[src/rtl/lsu_dcache_arb_pkg.sv]
// Shared types for the LSU-to-dcache request arbiter and its response tracking queue.
package lsu_dcache_arb_pkg;

  localparam int unsigned NPORT_MAX = 4;
  localparam int unsigned LANE_ID_W = (NPORT_MAX > 1) ? $clog2(NPORT_MAX) : 1;

  typedef logic [LANE_ID_W-1:0] lane_id_t;

  typedef struct packed {
    lane_id_t id0;
    lane_id_t id1;
    logic     v1;
    logic     epoch;
    logic     stale;
  } arb_entry_t;

endpackage

[src/rtl/lsu_dcache_arb_if.sv]
// Two-slot dcache request/response port; master is the arbiter, slave is the dcache.
interface lsu_dcache_arb_if #(
  parameter int unsigned TAG_W = 20,
  parameter int unsigned IDX_W = 8,
  parameter int unsigned OFS_W = 4
);
  logic             p0_valid;
  logic             p1_valid;
  logic             op;
  logic [TAG_W-1:0] tag;
  logic [IDX_W-1:0] index;
  logic [OFS_W-1:0] p0_offset;
  logic [OFS_W-1:0] p1_offset;
  logic [3:0]       p0_wstrb;
  logic [3:0]       p1_wstrb;
  logic [31:0]      p0_wdata;
  logic [31:0]      p1_wdata;
  logic [1:0]       p0_size;
  logic [1:0]       p1_size;
  logic             uncached;
  logic             addr_ok;
  logic             data_ok;
  logic [31:0]      p0_rdata;
  logic [31:0]      p1_rdata;

  modport master (
    output p0_valid, p1_valid, op, tag, index, p0_offset, p1_offset, p0_wstrb, p1_wstrb,
           p0_wdata, p1_wdata, p0_size, p1_size, uncached,
    input  addr_ok, data_ok, p0_rdata, p1_rdata
  );

  modport slave (
    input  p0_valid, p1_valid, op, tag, index, p0_offset, p1_offset, p0_wstrb, p1_wstrb,
           p0_wdata, p1_wdata, p0_size, p1_size, uncached,
    output addr_ok, data_ok, p0_rdata, p1_rdata
  );
endinterface

[src/rtl/arb_track_fifo.sv]
// Circular queue of outstanding dcache transactions with a bulk mark-stale input.
module arb_track_fifo
  import lsu_dcache_arb_pkg::*;
#(
  parameter int unsigned DEPTH = 4,
  localparam int unsigned PTR_W = $clog2(DEPTH),
  localparam int unsigned CNT_W = $clog2(DEPTH + 1)
) (
  input  logic             clk,
  input  logic             reset,
  input  logic             push,
  input  logic             pop,
  input  logic             mark_stale,
  input  arb_entry_t       push_entry,
  output arb_entry_t       head,
  output logic             full,
  output logic             empty,
  output logic [CNT_W-1:0] count
);

  arb_entry_t       mem_q [DEPTH];
  logic [DEPTH-1:0] stale_q, stale_d;
  logic [PTR_W-1:0] wr_q, rd_q;
  logic [CNT_W-1:0] count_q;
  logic             push_en, pop_en;

  assign full    = (count_q == CNT_W'(DEPTH));
  assign empty   = (count_q == '0);
  assign count   = count_q;
  assign push_en = push && !full;
  assign pop_en  = pop && !empty;

  // Stale lives outside the entry storage so a cancel can flag every slot at once.
  always_comb begin
    head       = mem_q[rd_q];
    head.stale = stale_q[rd_q];
    stale_d    = mark_stale ? '1 : stale_q;
    if (push_en) stale_d[wr_q] = push_entry.stale;
  end

  always_ff @(posedge clk) begin
    if (push_en) mem_q[wr_q] <= push_entry;
  end

  always_ff @(posedge clk) begin
    if (reset) begin
      wr_q    <= '0;
      rd_q    <= '0;
      count_q <= '0;
      stale_q <= '0;
    end else begin
      stale_q <= stale_d;
      if (push_en) wr_q <= wr_q + PTR_W'(1);
      if (pop_en)  rd_q <= rd_q + PTR_W'(1);
      if (push_en && !pop_en)      count_q <= count_q + CNT_W'(1);
      else if (pop_en && !push_en) count_q <= count_q - CNT_W'(1);
    end
  end

endmodule

[src/rtl/lsu_dcache_arb.sv]
// Packs in-order LSU lanes onto the two-slot dcache port and routes responses back by lane.
module lsu_dcache_arb
  import lsu_dcache_arb_pkg::*;
#(
  parameter int unsigned NPORT = 2,
  parameter int unsigned DEPTH = 4,
  parameter int unsigned TAG_W = 20,
  parameter int unsigned IDX_W = 8,
  parameter int unsigned OFS_W = 4
) (
  input  logic                  clk,
  input  logic                  reset,
  input  logic [NPORT-1:0]      lane_req,
  input  logic [NPORT-1:0][31:0] lane_pa,
  input  logic [NPORT-1:0]      lane_uncached,
  input  logic [NPORT-1:0]      lane_we,
  input  logic [NPORT-1:0][1:0] lane_size,
  input  logic [NPORT-1:0][3:0] lane_wstrb,
  input  logic [NPORT-1:0][31:0] lane_wdata,
  input  logic                  cancel,
  output logic [NPORT-1:0]      lane_addr_ok,
  output logic [NPORT-1:0]      lane_data_ok,
  output logic [NPORT-1:0][31:0] lane_rdata,
  lsu_dcache_arb_if.master      dcache
);

  localparam int unsigned CNT_W = $clog2(DEPTH + 1);

  logic             found0, found1, pair, issue_ok, accept, pop, deliver, epoch_q;
  lane_id_t         l0, l1;
  logic [31:0]      pa0, pa1, wdata0, wdata1;
  logic             unc0, unc1, we0, we1;
  logic [1:0]       size0, size1;
  logic [3:0]       wstrb0, wstrb1;
  arb_entry_t       push_entry, head;
  logic             fifo_full, fifo_empty;
  logic [CNT_W-1:0] fifo_count;

  // L0/L1 are the two lowest asserted lanes, i.e. the two oldest in program order.
  always_comb begin
    found0 = 1'b0;
    found1 = 1'b0;
    l0     = '0;
    l1     = '0;
    for (int unsigned i = 0; i < NPORT; i++) begin
      if (lane_req[i]) begin
        if (!found0) begin
          found0 = 1'b1;
          l0     = LANE_ID_W'(i);
        end else if (!found1) begin
          found1 = 1'b1;
          l1     = LANE_ID_W'(i);
        end
      end
    end
  end

  always_comb begin
    pa0 = '0; unc0 = 1'b0; we0 = 1'b0; size0 = '0; wstrb0 = '0; wdata0 = '0;
    pa1 = '0; unc1 = 1'b0; we1 = 1'b0; size1 = '0; wstrb1 = '0; wdata1 = '0;
    for (int unsigned i = 0; i < NPORT; i++) begin
      if (l0 == LANE_ID_W'(i)) begin
        pa0 = lane_pa[i]; unc0 = lane_uncached[i]; we0 = lane_we[i];
        size0 = lane_size[i]; wstrb0 = lane_wstrb[i]; wdata0 = lane_wdata[i];
      end
      if (l1 == LANE_ID_W'(i)) begin
        pa1 = lane_pa[i]; unc1 = lane_uncached[i]; we1 = lane_we[i];
        size1 = lane_size[i]; wstrb1 = lane_wstrb[i]; wdata1 = lane_wdata[i];
      end
    end
  end

  assign pair = found1 && !unc0 && !unc1 && (we0 == we1) &&
                (pa0[OFS_W +: TAG_W + IDX_W] == pa1[OFS_W +: TAG_W + IDX_W]);
  // Uncached accesses wait until every earlier transaction has drained.
  assign issue_ok = found0 && !reset && !cancel && !fifo_full &&
                    !(unc0 && (fifo_count != '0));
  assign accept   = issue_ok && dcache.addr_ok;

  assign dcache.p0_valid  = issue_ok;
  assign dcache.p1_valid  = issue_ok && pair;
  assign dcache.op        = we0;
  assign dcache.uncached  = unc0;
  assign dcache.tag       = pa0[OFS_W + IDX_W +: TAG_W];
  assign dcache.index     = pa0[OFS_W +: IDX_W];
  assign dcache.p0_offset = pa0[OFS_W-1:0];
  assign dcache.p1_offset = pa1[OFS_W-1:0];
  assign dcache.p0_wstrb  = wstrb0;
  assign dcache.p1_wstrb  = wstrb1;
  assign dcache.p0_wdata  = wdata0;
  assign dcache.p1_wdata  = wdata1;
  assign dcache.p0_size   = size0;
  assign dcache.p1_size   = size1;

  assign push_entry = '{id0: l0, id1: l1, v1: pair, epoch: epoch_q, stale: 1'b0};
  assign pop        = dcache.data_ok && !fifo_empty && !reset;
  assign deliver    = pop && !head.stale && (head.epoch == epoch_q);

  always_comb begin
    lane_addr_ok = '0;
    lane_data_ok = '0;
    lane_rdata   = '0;
    for (int unsigned i = 0; i < NPORT; i++) begin
      if (accept && l0 == LANE_ID_W'(i)) lane_addr_ok[i] = 1'b1;
      if (accept && pair && l1 == LANE_ID_W'(i)) lane_addr_ok[i] = 1'b1;
      if (deliver && head.id0 == LANE_ID_W'(i)) begin
        lane_data_ok[i] = 1'b1;
        lane_rdata[i]   = dcache.p0_rdata;
      end
      if (deliver && head.v1 && head.id1 == LANE_ID_W'(i)) begin
        lane_data_ok[i] = 1'b1;
        lane_rdata[i]   = dcache.p1_rdata;
      end
    end
  end

  always_ff @(posedge clk) begin
    if (reset)       epoch_q <= 1'b0;
    else if (cancel) epoch_q <= ~epoch_q;
  end

  always_ff @(posedge clk) begin
    if (!reset) begin
      assert (!(dcache.data_ok && fifo_empty))
        else $error("dcache_data_ok with no outstanding transaction");
    end
  end

  arb_track_fifo #(
    .DEPTH(DEPTH)
  ) u_fifo (
    .clk        (clk),
    .reset      (reset),
    .push       (accept),
    .pop        (pop),
    .mark_stale (cancel && !reset),
    .push_entry (push_entry),
    .head       (head),
    .full       (fifo_full),
    .empty      (fifo_empty),
    .count      (fifo_count)
  );

endmodule

[src/flat_wrapper.sv]
// flat-port wrapper written by rule: the top's interface ports become plain ports
module lsu_dcache_arb_flat import lsu_dcache_arb_pkg::*;
#(
  parameter int unsigned NPORT = 2,
  parameter int unsigned DEPTH = 4,
  parameter int unsigned TAG_W = 20,
  parameter int unsigned IDX_W = 8,
  parameter int unsigned OFS_W = 4
)
  (clk, reset, lane_req, lane_pa, lane_uncached, lane_we, lane_size, lane_wstrb, lane_wdata, cancel, lane_addr_ok, lane_data_ok, lane_rdata, dcache_p0_valid, dcache_p1_valid, dcache_op, dcache_tag, dcache_index, dcache_p0_offset, dcache_p1_offset, dcache_p0_wstrb, dcache_p1_wstrb, dcache_p0_wdata, dcache_p1_wdata, dcache_p0_size, dcache_p1_size, dcache_uncached, dcache_addr_ok, dcache_data_ok, dcache_p0_rdata, dcache_p1_rdata);
  lsu_dcache_arb_if #(.TAG_W(TAG_W), .IDX_W(IDX_W), .OFS_W(OFS_W)) dcache_i ();
  input  logic clk;
  input  logic reset;
  input  logic [NPORT-1:0] lane_req;
  input  logic [NPORT-1:0][31:0] lane_pa;
  input  logic [NPORT-1:0] lane_uncached;
  input  logic [NPORT-1:0] lane_we;
  input  logic [NPORT-1:0][1:0] lane_size;
  input  logic [NPORT-1:0][3:0] lane_wstrb;
  input  logic [NPORT-1:0][31:0] lane_wdata;
  input  logic cancel;
  output logic [NPORT-1:0] lane_addr_ok;
  output logic [NPORT-1:0] lane_data_ok;
  output logic [NPORT-1:0][31:0] lane_rdata;
  output wire logic [$bits(dcache_i.p0_valid)-1:0] dcache_p0_valid;
  output wire logic [$bits(dcache_i.p1_valid)-1:0] dcache_p1_valid;
  output wire logic [$bits(dcache_i.op)-1:0] dcache_op;
  output wire logic [$bits(dcache_i.tag)-1:0] dcache_tag;
  output wire logic [$bits(dcache_i.index)-1:0] dcache_index;
  output wire logic [$bits(dcache_i.p0_offset)-1:0] dcache_p0_offset;
  output wire logic [$bits(dcache_i.p1_offset)-1:0] dcache_p1_offset;
  output wire logic [$bits(dcache_i.p0_wstrb)-1:0] dcache_p0_wstrb;
  output wire logic [$bits(dcache_i.p1_wstrb)-1:0] dcache_p1_wstrb;
  output wire logic [$bits(dcache_i.p0_wdata)-1:0] dcache_p0_wdata;
  output wire logic [$bits(dcache_i.p1_wdata)-1:0] dcache_p1_wdata;
  output wire logic [$bits(dcache_i.p0_size)-1:0] dcache_p0_size;
  output wire logic [$bits(dcache_i.p1_size)-1:0] dcache_p1_size;
  output wire logic [$bits(dcache_i.uncached)-1:0] dcache_uncached;
  input wire logic [$bits(dcache_i.addr_ok)-1:0] dcache_addr_ok;
  input wire logic [$bits(dcache_i.data_ok)-1:0] dcache_data_ok;
  input wire logic [$bits(dcache_i.p0_rdata)-1:0] dcache_p0_rdata;
  input wire logic [$bits(dcache_i.p1_rdata)-1:0] dcache_p1_rdata;
  assign dcache_p0_valid = dcache_i.p0_valid;
  assign dcache_p1_valid = dcache_i.p1_valid;
  assign dcache_op = dcache_i.op;
  assign dcache_tag = dcache_i.tag;
  assign dcache_index = dcache_i.index;
  assign dcache_p0_offset = dcache_i.p0_offset;
  assign dcache_p1_offset = dcache_i.p1_offset;
  assign dcache_p0_wstrb = dcache_i.p0_wstrb;
  assign dcache_p1_wstrb = dcache_i.p1_wstrb;
  assign dcache_p0_wdata = dcache_i.p0_wdata;
  assign dcache_p1_wdata = dcache_i.p1_wdata;
  assign dcache_p0_size = dcache_i.p0_size;
  assign dcache_p1_size = dcache_i.p1_size;
  assign dcache_uncached = dcache_i.uncached;
  assign dcache_i.addr_ok = dcache_addr_ok;
  assign dcache_i.data_ok = dcache_data_ok;
  assign dcache_i.p0_rdata = dcache_p0_rdata;
  assign dcache_i.p1_rdata = dcache_p1_rdata;
  lsu_dcache_arb #(.NPORT(NPORT), .DEPTH(DEPTH), .TAG_W(TAG_W), .IDX_W(IDX_W), .OFS_W(OFS_W)) u_core (.clk(clk), .reset(reset), .lane_req(lane_req), .lane_pa(lane_pa), .lane_uncached(lane_uncached), .lane_we(lane_we), .lane_size(lane_size), .lane_wstrb(lane_wstrb), .lane_wdata(lane_wdata), .cancel(cancel), .lane_addr_ok(lane_addr_ok), .lane_data_ok(lane_data_ok), .lane_rdata(lane_rdata), .dcache(dcache_i));
endmodule
[config.mk]
export PLATFORM = ihp-sg13g2
export DESIGN_NAME = lsu_dcache_arb_flat
export DESIGN_NICKNAME = d
export VERILOG_FILES = /design/src/rtl/lsu_dcache_arb_pkg.sv /design/src/rtl/lsu_dcache_arb_if.sv /design/src/rtl/arb_track_fifo.sv /design/src/rtl/lsu_dcache_arb.sv /design/src/flat_wrapper.sv
export SDC_FILE = /design/constraint.sdc
export NUM_CORES = 1
export LEC_CHECK = 0
export BUFFER_PORTS_ARGS = -buffer_cell sg13g2_buf_2
export CORE_MARGIN = 20
export CORE_UTILIZATION = 44
export CTS_CLUSTER_SIZE = 7
export DETAILED_ROUTE_END_ITERATION = 8
export GPL_ROUTABILITY_DRIVEN = 0
export GPL_TIMING_DRIVEN = 1
export PLACE_DENSITY_LB_ADDON = 0.15
export SLEW_MARGIN = 20
export SYNTH_ARGS = -nofsm -noshare
export SYNTH_HDL_FRONTEND = slang
export SYNTH_SLANG_ARGS = --single-unit
[constraint.sdc]
create_clock -name clk -period 1.4 [get_ports clk]
set_input_delay 0.07 -clock clk [delete_from_list [all_inputs] [get_ports clk]]
set_output_delay 0.07 -clock clk [all_outputs]
set_load 0.005 [all_outputs]
# Word level (Yosys, flattened, before mapping)
# Memory sizes are Yosys's and may differ from the RTL's. A register that Yosys moved wholly into a read port is not among the register bits.
# Index checks and enable logic that the tools add are counted.
dict set report classes {
  addsub 4
  n_lt_le_gt_ge 3
  n_eq_ne 8
  n_mux 56
  bitwise 3
  reduce_logical 48
}
# cell count
set ops {}
lappend ops {{32-bit 2-to-1 mux} 12}
lappend ops {{1-bit logical AND} 31}
lappend ops {{28-bit equality test} 1}
lappend ops {{1-bit 2-to-1 mux} 26}
lappend ops {{4-bit 2-to-1 mux} 6}
lappend ops {{2-bit 2-to-1 mux} 8}
lappend ops {{1-bit zero test} 10}
lappend ops {{2-bit by 1-bit equality test with 1-bit output, second input constant} 4}
lappend ops {{2-bit zero test} 4}
lappend ops {{2-bit by 3-bit less-than comparator with 1-bit output, second input constant} 2}
lappend ops {{3-bit 2-to-1 mux} 2}
lappend ops {{2-bit by 1-bit adder with 2-bit output, second input constant} 2}
lappend ops {{4-bit AND} 1}
lappend ops {{4-bit NOT} 1}
lappend ops {{3-bit by 1-bit adder with 3-bit output, second input constant} 1}
lappend ops {{3-bit equality test, second input constant} 1}
lappend ops {{3-bit zero test} 1}
lappend ops {{3-bit nonzero test} 1}
lappend ops {{3-bit by 1-bit subtractor with 3-bit output, second input constant} 1}
lappend ops {{1-bit binary-select mux with 2-bit select} 1}
lappend ops {{1-bit demux with 2-bit select} 1}
lappend ops {{1-bit equality test} 2}
lappend ops {{2-bit by 1-bit >= comparator with 1-bit output, second input constant} 1}
lappend ops {{2-bit nonzero test} 1}
lappend ops {{1-bit NOT} 1}
dict set report totals {
  regBits 12
  ram_bits 24
  in_bits 215
  out_inout_bits 184
  wordCells 128
  n_memories 1
}
# memory words width rd rd_ports_with_merged_regs wr line
set mem_list {}
lappend mem_list {u_core.u_fifo.mem_q 4 6 1 1 1 arb_track_fifo.sv:21} ;# arb_entry_t mem_q [DEPTH];

# Logic depth before layout (Yosys ltp)
# Gate-level depths: netlist (run 1).
dict set report logic_depth {
  word_depth 15
  depth_mapped 10
  ltp_nobuf 6
}

# By module
# Synthesis (run 1) repeated with hierarchy kept, for this count alone.
dict set report unflattened {
  hier_cells 583
  area_unflattened_um2 8500.4
}
# module n_inst cells_per_inst area_per_inst_um2 seq_area_each_um2
set modules_own_cells {}
lappend modules_own_cells {lsu_dcache_arb 1 449 5239.9 49.0}
lappend modules_own_cells {arb_track_fifo 1 134 3260.4 1812.6}

# Least setup slack after synthesis (run 1)
# OpenSTA, ideal clock, no wires.
dict set report synth_path {
  path_kind {flip-flop to output port}
  startpoint {register (tool-made name)}
  endpoint {output port lane_rdata[10] in the netlist's numbering}
  t_arrival_ps 1161
  required_time_ps 1330
  path_slack_ps 169
  path_stages_with_launch 11
  path_buffers 4
  cell_sequence {dfrbpq_1 -> buf_8 -> mux4_1 -> xor2_1 -> nor3_2 -> nand3b_1 -> buf_4 -> buf_16 -> buf_16 -> nand3_1 -> o21ai_1}
}
# item line
set synth_rtl {}
lappend synth_rtl {{end: declaration} flat_wrapper.sv:24} ;# output logic [NPORT-1:0][31:0] lane_rdata;

==> reports/qor.txt, run 1 <==
Syn. warnings: 1
deepest clock path buffer count: 2
Slew HR: 89.92%
First DRT Iteration DRCs: 253
CTS Buf Count: 9
drt wl/cell: 31.60 um
Worst path max stage delay: 220 ps
Initial DRT Pass Iterations: 4
vias per cell: 5.549
crit end category: output pin
# DRC: 0
Final Util: 69.12%
synth cell count leaders: mux2_1 (118), o21ai_1 (82), nand3_1 (67)
die height: 175.5 um
synth top area cells: mux2_1 (27%), dfrbpq_1 (18%), o21ai_1 (9.2%)
port bufs: 398
vias in the first global route: 5803
Setup WS post-layout: -189.7 ps
GRT Resource Usage Total: 13.46%
WL Metal3: 15070 um
gr ovfl total: 0
Max FO, Critical Path: 6
Final setup viols: 66
CP required: 1330 ps
critical path class: reg -> out
Synth Flop Type: dfrbpq_1
most frequent cell after synthesis: mux2_1
crit-path cells: mux4_1 -> xor2_1 -> nor3_2 -> nor2b_2 -> buf_8 -> buf_8 -> nand3_1 -> o21ai_1 -> buf_2
max-fanout violation count: 0
Seq/Total Area, Yosys: 18.19%
Ports: 399
skew final: 4.454 ps
antenna cell count: 0
pre-CTS setup slack: -30.82 ps
Max VDD drop: 3.373 mV
Tap Cells: 0
Power Dens Cells: 223.6 nW/um^2
placed instance count: 1014
Detailed Route WL: 32900 um
Placed Area: 11540 um^2
first-pass GRT wire length: 45010 um
Slew @ Worst Pin: 252.7 ps
total number of vias: 5776
# Max-Cap Violations: 0
post-route ant nets: 0
Total Nets Final: 1256
fill count: 924
wire length on Metal4: 1516 um
Tcrit/Tclk final: 113.6%
post-synthesis cell area: 8078 um^2
multi-input gate area in the final layout: 5260 um^2
RSZ-0062 raised after global routing: yes
DPL Wire Length: 28880 um
Yosys top cell area share: 26.51%
FF/Latch Area: 1477 um^2
Die ar.: 30800 um^2
Worst-path clk slew: 40 ps
Final Cell Area: 12330 um^2
Metal2 wire length: 16010 um
layout cell share with drive strength beyond 1: 45.05%
Syn Area/Cell: 14.42 um^2
Synth-to-Final Area Change: 52.70%
Worst-Skew Late Latency: 210 ps
Crit path max-delay family: simple AND/OR/NAND/NOR gates
fmax: 629.0 MHz
Seq cells post-synth: 30
slowest stage cell, crit path: mux4_1
Max Slew Vio Count: 0
core footprint: 17840 um^2
status: complete, but fails checks
Highest Signal Layer: Metal5
clk root buf: buf_4
Synth Instances: 560
initial antenna violation count: 0
largest net degree at the start of global routing: 9
leading area contributor after synthesis: mux2_1
H-tree Lvls: 3
Min-Delay Path Class: in -> reg
Cell variety after synth: 35
Starting Density: 45.27%
critical path arrival: 1520 ps
WP buf/inv: 3
minimum clock period: 1590 ps
leakage: 0.4421 uW
Power, Total: 2758 uW
row cnt: 35
Clock Sinks: 30
Die X: 175.5 um
crit start category: flop
CTS tree: done
CP dominant cell by count: buf_8
final hold vios: 0
Finished Layout Cells: 1041
failing checks: negative setup slack
## worst reg2reg max path, stage delays in order (launching register included)
cell and delay, ps:
dfrbpq_2 200, buf_1 80, or2_1 80, nand4_1 110, o21ai_1 130, buf_1 140
nand2_1 90, nor2_2 160, mux2_1 200
## flip-flops by register name, indices dropped and copies added (netlist names), named ones only
name and count:
u_core.u_fifo.stale_q 4, u_core.u_fifo.rd_q 2, u_core.epoch_q 1, u_core.u_fifo.wr_q 2, u_core.u_fifo.count 3, u_core.u_fifo.mem_q 16
## final timing paths
check	startpoint	endpoint	slack [ps]	cells past startpoint
worst max register to register	u_core.u_fifo.count[0]	u_core.u_fifo.mem_q[1][4]	100	8
worst min-delay path	cancel	u_core.u_fifo.stale_q[2]	90	3
worst min register to register	u_core.u_fifo.mem_q[2][1]	u_core.u_fifo.mem_q[2][1]	290	2
worst max-delay path	flop	lane_rdata[17]	-190	9
## report_power, final
group	switching (uW)	total [uW]	internal, uW
logic	462	1060	603
clock network	194	432	239
registers	22.3	1260	1240
## kinds of logic (layout without fill, tap and decap cells)
| group | after synthesis | count (layout) | share of synthesized area (%) |
|---|---|---|---|
| xor gates and xnor gates | 19 | 19 | 3.414 |
| buffers and inverters | 104 | 556 | 17.00 |
| and+or+nand+nor | 187 | 187 | 21.18 |
| muxes | 123 | 123 | 28.86 |
| other | 1 | 30 | 0.08985 |
| AOI/OAI and AO/OA | 96 | 96 | 11.25 |
| DFF | 30 | 30 | 18.19 |
## through the flow
| step | hold slack (ps) | setup TNS [ps] |
|---|---|---|
| after floorplan | 199.3 | 0 |
| after global placement | 228.8 | 0 |
| after detailed placement | 229.9 | -232.3 |
| after CTS | 3.566 | -7595 |
| after global routing | 99.98 | -15180 |
| final | 94.45 | -8367 |
## layout make-up
class / count / area share, %
Clock buffer: 9 / 1.059
Clock inverter: 2 / 0.08826
Inverter: 52 / 2.339
Multi-Input combinational cell: 425 / 42.64
Sequential cell: 30 / 11.97
Tie cell: 30 / 1.765
Timing Repair Buffer: 493 / 40.13
## what timing repair did
item,in CTS,in global routing
resized for setup,47,25
setup buffers,11,3
endpoints found under the hold margin,0,1
hold buffers,0,2
pin swaps,40,36
setup endpoints to repair,67,82
## layer usage
layer	GRT usage, %	up-vias
Metal1	-	2922
Metal2	31.01	2678
Metal3	22.50	164
Metal4	0.9126	12
Metal5	0.3995	-
## layout by cell type, fill, tap and decap left out, types with 3 or more instances in the layout
cell type / synthesis / final
a221oi_1: 5 / 5
a22oi_1: 6 / 6
and2_1: 7 / 6
and4_1: 3 / 3
buf_1: 16 / 48
buf_16: 12 / 4
buf_2: 5 / 408
buf_4: 7 / 14
buf_8: 12 / 26
dfrbpq_1: 30 / 26
dfrbpq_2: 0 / 4
inv_1: 52 / 53
mux2_1: 118 / 118
mux4_1: 5 / 5
nand2_1: 24 / 22
nand2b_1: 15 / 15
nand3_1: 67 / 67
nand4_1: 9 / 9
nor2_1: 19 / 19
nor2b_1: 16 / 16
nor3_1: 9 / 8
nor4_1: 4 / 3
o21ai_1: 82 / 82
or2_1: 3 / 3
tiehi: 1 / 30
xnor2_1: 10 / 10
xor2_1: 9 / 9
Power figures use the tool's default switching activity.
==> run 2: changes to the inputs <==
--- a/config.mk
+++ b/config.mk
@@ -6,8 +6,7 @@
 export NUM_CORES = 1
 export LEC_CHECK = 0
 export BUFFER_PORTS_ARGS = -buffer_cell sg13g2_buf_2
-export CORE_MARGIN = 20
-export CORE_UTILIZATION = 44
+export CORE_UTILIZATION = 45
 export CTS_CLUSTER_SIZE = 7
 export DETAILED_ROUTE_END_ITERATION = 8
 export GPL_ROUTABILITY_DRIVEN = 0
@@ -16,4 +15,5 @@
 export SLEW_MARGIN = 20
 export SYNTH_ARGS = -nofsm -noshare
 export SYNTH_HDL_FRONTEND = slang
+export SYNTH_HIERARCHICAL = 1
 export SYNTH_SLANG_ARGS = --single-unit
==> run 2 against run 1 <==
Compared with the run above: the run still ends with negative setup slack unresolved; power rose by 14%; clock power rose by 25%; die area fell by 3.5%; cell count rose by 5.8%; critical path type unchanged; largest cell class unchanged.
==> reports/qor.txt, run 2 <==
# Max-Cap Violations: 0 (unchanged)
Crit path max-delay family: simple AND/OR/NAND/NOR gates
Max VDD drop: 3.832 mV (+14%)
leading area contributor after synthesis: mux2_1
crit-path cells: mux4_1 -> xnor2_1 -> nand4_1 -> nor3_2 -> nor2b_2 -> buf_8 -> buf_8 -> nand2_1 -> a21oi_2 -> buf_2
Initial DRT Pass Iterations: 5 (+1)
Slew HR: 90.65% (+0.73 points)
Syn Area/Cell: 14.58 um^2 (+1.1%)
Ports: 399 (unchanged)
Tap Cells: 0 (unchanged)
crit start category: flop
CTS Buf Count: 9 (unchanged)
WP buf/inv: 3 (unchanged)
Worst path max stage delay: 230 ps (about the same)
multi-input gate area in the final layout: 6574 um^2 (+25%)
first-pass GRT wire length: 49200 um (+9.3%)
port bufs: 398 (unchanged)
RSZ-0062 raised after global routing: yes
Tcrit/Tclk final: 126.6% (+13 points)
Most flops, register: u_core/u_fifo/mem_q
max reg flops: 24 (+8)
reg2reg path depth: 10 (+2)
largest net degree at the start of global routing: 9 (unchanged)
Setup WS post-layout: -371.8 ps (-182.1 ps)
most frequent cell after synthesis: mux2_1
Slew @ Worst Pin: 234.5 ps (-18.28 ps)
post-synthesis cell area: 8500 um^2 (+5.2%)
Seq cells post-synth: 38 (+27%)
most frequent cells in the layout: buf_2 (411), mux2_1 (140), nand2_2 (100)
reg2reg end: u_core/u_fifo/mem_q[3][5]
deepest clock path buffer count: 2 (unchanged)
critical path arrival: 1700 ps (+180 ps)
Clock Sinks: 38 (+27%)
Total Nets Final: 1311 (+4.4%)
minimum clock period: 1772 ps (+182.1 ps)
synth top area cells: mux2_1 (30%), dfrbpq_1 (22%), nand2_1 (12%)
Syn. warnings: 5 (+4)
Yosys top cell area share: 29.88% (+3.4 points)
Critical Path End: lane_rdata[0]
critical path class: reg -> out
antenna cell count: 0 (unchanged)
CP required: 1330 ps (about the same)
Die X: 172.4 um (-1.7%)
Detailed Route WL: 36540 um (+11%)
status: complete, but fails checks
Die ar.: 29740 um^2 (-3.5%)
Worst-Skew Late Latency: 230 ps (+20 ps)
commonest non-fill, non-tap cell in the layout: buf_2
CP Depth: 10 (+1)
fill count: 786 (-15%)
DPL Wire Length: 30110 um (+4.3%)
vias per cell: 5.704 (+2.8%)
# DRC: 0 (unchanged)
Min-Delay Path Class: in -> reg
First DRT Iteration DRCs: 410 (+62%)
Synth Flop Type: dfrbpq_1
Seq/Total Area, Yosys: 21.90% (+3.7 points)
CP dominant cell by count: buf_8
Worst R2R Setup Slack: 50 ps (-50 ps)
gr ovfl total: 0 (unchanged)
total number of vias: 6280 (+8.7%)
Synth-to-Final Area Change: 68.84%
Starting Density: 46.97% (+1.7 points)
CTS Hold Bufs: 0 (unchanged)
Worst Hold Depth: 2 (-1)
GRT Resource Usage Total: 15.11% (+1.7 points)
leakage: 0.3686 uW (-17%)
Power, Total: 3146 uW (+14%)
CTS tree: done
final hold vios: 0 (unchanged)
Power Dens Cells: 219.2 nW/um^2 (-2.0%)
Max Slew Vio Count: 0 (unchanged)
post-route ant nets: 0 (unchanged)
Max FO, Critical Path: 8 (+2)
Final setup viols: 66 (unchanged)
Worst-path clk slew: 50 ps (about the same)
die height: 172.4 um (-1.7%)
vias in the first global route: 6236 (+7.5%)
slowest stage cell, crit path: mux4_1
initial antenna violation count: 0 (unchanged)
layout cell share with drive strength beyond 1: 58.31% (+13 points)
skew final: 7.864 ps (+3.410 ps)
row cnt: 35 (unchanged)
crit end category: output pin
pre-CTS setup slack: -160.1 ps (-129.3 ps)
FF/Latch Area: 1865 um^2 (+26%)
H-tree Lvls: 3 (unchanged)
max-fanout violation count: 0 (unchanged)
Cell variety after synth: 36 (+2.9%)
failing checks: negative setup slack
drt wl/cell: 33.19 um (+5.0%)
Worst R2R Start: u_core/u_fifo/count[1]
fmax: 564.4 MHz (-10%)
synth cell count leaders: mux2_1 (140), nand2_1 (136), a21oi_1 (39)
clk root buf: buf_4
Synth Instances: 583 (+4.1%)
core footprint: 18100 um^2 (+1.4%)
[run 2: final cells by class]
cell class	instances	share of cell area, %
multi-input cells	486	45.80
clock buffers	14	1.163
inverters	14	0.6195
flip-flops and latches	38	13.00
tie cells	47	2.377
clock inverters	2	0.07585
repair buffers	500	36.97
[run 2: kinds of logic (layout without fill, tap and decap cells)]
logic type             after synthesis  in the layout  synth area share [%]
AO/OA/AOI/OAI                       86             86                 11.27
buffers and inverters               56            530                 7.364
flip-flops                          38             38                 21.90
other                                3             47                0.2561
multiplexers                       147            147                 33.02
XOR/XNOR                            22             22                 3.757
AND/OR/NAND/NOR                    231            231                 22.43
[run 2: worst min path at each step]
stage,startpoint,end,slack [ps]
after floorplan,reset,u_core/epoch_q,130
after global placement,reset,u_core/u_fifo/wr_q[1],240
after detailed placement,reset,u_core/u_fifo/wr_q[0],250
after CTS,reset,u_core/u_fifo/wr_q[0],6
after global routing,reset,u_core/u_fifo/wr_q[0],9
final,reset,u_core/u_fifo/wr_q[0],10
[run 2: metal layers]
metal	vias to the layer above	GRT usage, %	routed length, um
Metal4	0	0.5656	1778
Metal5	-	0	0
Metal1	3028	-	-
Metal2	2989	35.31	17680
Metal3	263	25.55	17080
[run 2: where the power goes]
group	internal, uW	switching (uW)
Combinational	575	455
Clock	280	259
Sequential	1550	22.4
[run 2: through the flow]
stage                     instances  hold slack, ps  utilization (%)  cell area [um^2]  setup TNS, ps
final                          1101           13.10            79.30             14350         -19920
after global routing           1101           8.723            79.30             14350         -28930
after CTS                      1091           5.995            76.07             13770         -19370
after detailed placement       1073           246.2            71.44             12930          -7659
after global placement         1073           243.7            71.44             12930          -4057
after floorplan                 627           125.9                -              8865          -1784
[run 2: what timing repair did]
action / CTS / global route
setup buffers: 3 / 10
pin swaps: 22 / 48
resized for setup: 114 / 75
endpoints found under the setup margin: 66 / 123
==> run 3: changes to the inputs <==
--- a/config.mk
+++ b/config.mk
@@ -6,7 +6,7 @@
 export NUM_CORES = 1
 export LEC_CHECK = 0
 export BUFFER_PORTS_ARGS = -buffer_cell sg13g2_buf_2
-export CORE_UTILIZATION = 45
+export CORE_UTILIZATION = 40
 export CTS_CLUSTER_SIZE = 7
 export DETAILED_ROUTE_END_ITERATION = 8
 export GPL_ROUTABILITY_DRIVEN = 0
==> constraint.sdc (replaced) <==
create_clock -name clk -period 1.54 [get_ports clk]
set_input_delay 0.077 -clock clk [delete_from_list [all_inputs] [get_ports clk]]
set_output_delay 0.077 -clock clk [all_outputs]
set_load 0.005 [all_outputs]
==> run 3 against run 2 <==
Compared with the run above: the run still ends with negative setup slack unresolved; highest routed layer is now Metal5; critical endpoint is now lane_rdata[26]; combinational power down 13%; hold slack better by 56 ps; die area up 9.9%; critical path type unchanged; wire length down 6.1%; worst setup slack better by 200 ps; clock-buffer cell count down 5; largest power group unchanged.
==> reports/qor.txt, run 3 (synthesis results as in run 2) <==
status: complete, but fails checks
failing checks: negative setup slack
minimum clock period: 1709 ps
First DRT Iteration DRCs: 321 (-22%)
crit start category: flop
CP required: 1460 ps (+130 ps)
initial antenna violation count: 0 (unchanged)
# Max-Cap Violations: 0 (unchanged)
Die ar.: 32680 um^2 (+9.9%)
GRT Resource Usage Total: 13.29% (-1.8 points)
reg2reg path depth: 8 (-2)
Metal2 Usage GRT: 30.17% (-5.1 points)
H-tree Lvls: 3 (unchanged)
antenna cell count: 0 (unchanged)
Worst-path clk slew: 30 ps (-20 ps)
wire length on Metal4: 1142 um (-36%)
final hold vios: 0 (unchanged)
vias per cell: 5.508 (-3.4%)
grt Metal4 use: 0.8752% (+0.31 points)
drt wl/cell: 31.47 um (-5.2%)
most frequent cells in the layout: buf_2 (410), mux2_1 (140), nand2_1 (110)
Final Cell Area: 13500 um^2 (-5.9%)
DPL Wire Length: 30210 um (+0.31%)
skew final: 3.319 ps (-4.545 ps)
Finished Layout Cells: 1090 (-1.0%)
Max VDD drop: 4.885 mV (+27%)
fmax: 585.1 MHz
Starting Density: 40.69% (-6.3 points)
clk root buf: buf_8
Slew @ Worst Pin: 237.7 ps (+3.227 ps)
Most flops, register: u_core/u_fifo/mem_q
total number of vias: 6004 (-4.4%)
WL Metal3: 16270 um (-4.8%)
deepest clock path buffer count: 2 (unchanged)
core footprint: 20890 um^2 (+15%)
Synth-to-Final Area Change: 58.85%
critical path class: reg -> out
max-fanout violation count: 0 (unchanged)
Initial DRT Pass Iterations: 4 (-1)
Max Slew Vio Count: 0 (unchanged)
gr ovfl total: 0 (unchanged)
crit end category: output pin
Detailed Route WL: 34310 um (-6.1%)
critical path arrival: 1630 ps (-70 ps)
Worst Hold Depth: 2 (unchanged)
Tcrit/Tclk final: 111.0%
pre-CTS setup slack: -82.25 ps (+77.83 ps)
GR Layer Usage Metal3: 22.41% (-3.1 points)
Metal2 wire length: 16540 um (-6.4%)
row cnt: 38 (+8.6%)
# DRC: 0 (unchanged)
largest net degree at the start of global routing: 9 (unchanged)
CTS tree: done
port bufs: 398 (unchanged)
layout cell share with drive strength beyond 1: 48.35% (-10 points)
Slew HR: 90.52% (-0.13 points)
CTS Buf Count: 9 (unchanged)
max reg flops: 24 (unchanged)
Setup WS post-layout: -169.1 ps (+202.7 ps)
CTS Hold Bufs: 0 (unchanged)
Final setup viols: 66 (unchanged)
commonest non-fill, non-tap cell in the layout: buf_2
die height: 180.8 um (+4.8%)
first-pass GRT wire length: 48130 um (-2.2%)
placed instance count: 1061 (-1.1%)
leakage: 0.5568 uW (+51%)
Clock Sinks: 38 (unchanged)
vias in the first global route: 6279 (+0.69%)
gr busiest metal: Metal2
Tap Cells: 0 (unchanged)
Worst-Skew Late Latency: 170 ps (-60 ps)
Max FO, Critical Path: 7 (-1)
Min-Delay Path Class: in -> reg
Total Nets Final: 1305 (-0.46%)
post-route ant nets: 0 (unchanged)
Die X: 180.8 um (+4.8%)
Power Dens Cells: 224.6 nW/um^2 (+2.4%)
Placed Area: 12690 um^2 (-1.9%)
RSZ-0062 raised after global routing: yes
Ports: 399 (unchanged)
## run 3: worst paths after layout
check,start,endpoint,slack (ps)
max,flop,lane_rdata[26],-170
min,reset,u_core/u_fifo/wr_q[0],70
min reg2reg,u_core/u_fifo/mem_q[2][3],u_core/u_fifo/mem_q[2][3],310
max reg2reg,u_core/u_fifo/count[2],u_core/u_fifo/mem_q[3][2],110
## run 3: critical path, cell delays in order, from the launching register on
cell	delay, ps
dfrbpq_2	190
mux4_1	230
xnor2_1	70
nand4_1	100
buf_2	120
nor3_2	90
nor2b_2	170
buf_8	130
buf_8	90
nand2_1	90
a21oi_2	90
buf_2	90
## run 3: area by class of cell
class / count / area [um^2]
clock buffer: 9 / 212.3
clock inverter: 2 / 10.89
fill: 1168 / 7388
inverter: 14 / 83.46
multi-input combinational: 486 / 6127
sequential: 38 / 1863
tie: 47 / 341.1
timing repair buffer: 494 / 4864
## run 3: per-layer routing
metal / share of wire [%] / vias to the layer above
Metal5: 1.0 / -
Metal1: - / 3009
Metal4: 3.3 / 12
Metal2: 48 / 2863
Metal3: 47 / 120
## run 3: stage by stage
stage	utilization, %	power (uW)	setup TNS (ps)	hold slack (ps)
floorplan	-	1835	0	132.9
global placement	60.74	2313	-268.5	247.0
detailed placement	60.74	2325	-1859	248.6
CTS	63.62	3034	-6776	60.41
global route	64.63	3147	-17010	50.68
finish	64.63	3032	-7233	69.48
## run 3: report_power, final
part,total (uW),internal [uW],switching (uW)
sequential,1440,1420,24.5
combinational,896,511,385
clock,694,432,262
## run 3: what timing repair did
| item | in CTS | in global routing |
|---|---|---|
| endpoints found under the setup margin | 66 | 99 |
| pin swaps | 5 | 9 |
| setup buffers | 13 | 5 |
| gates resized for setup | 43 | 34 |
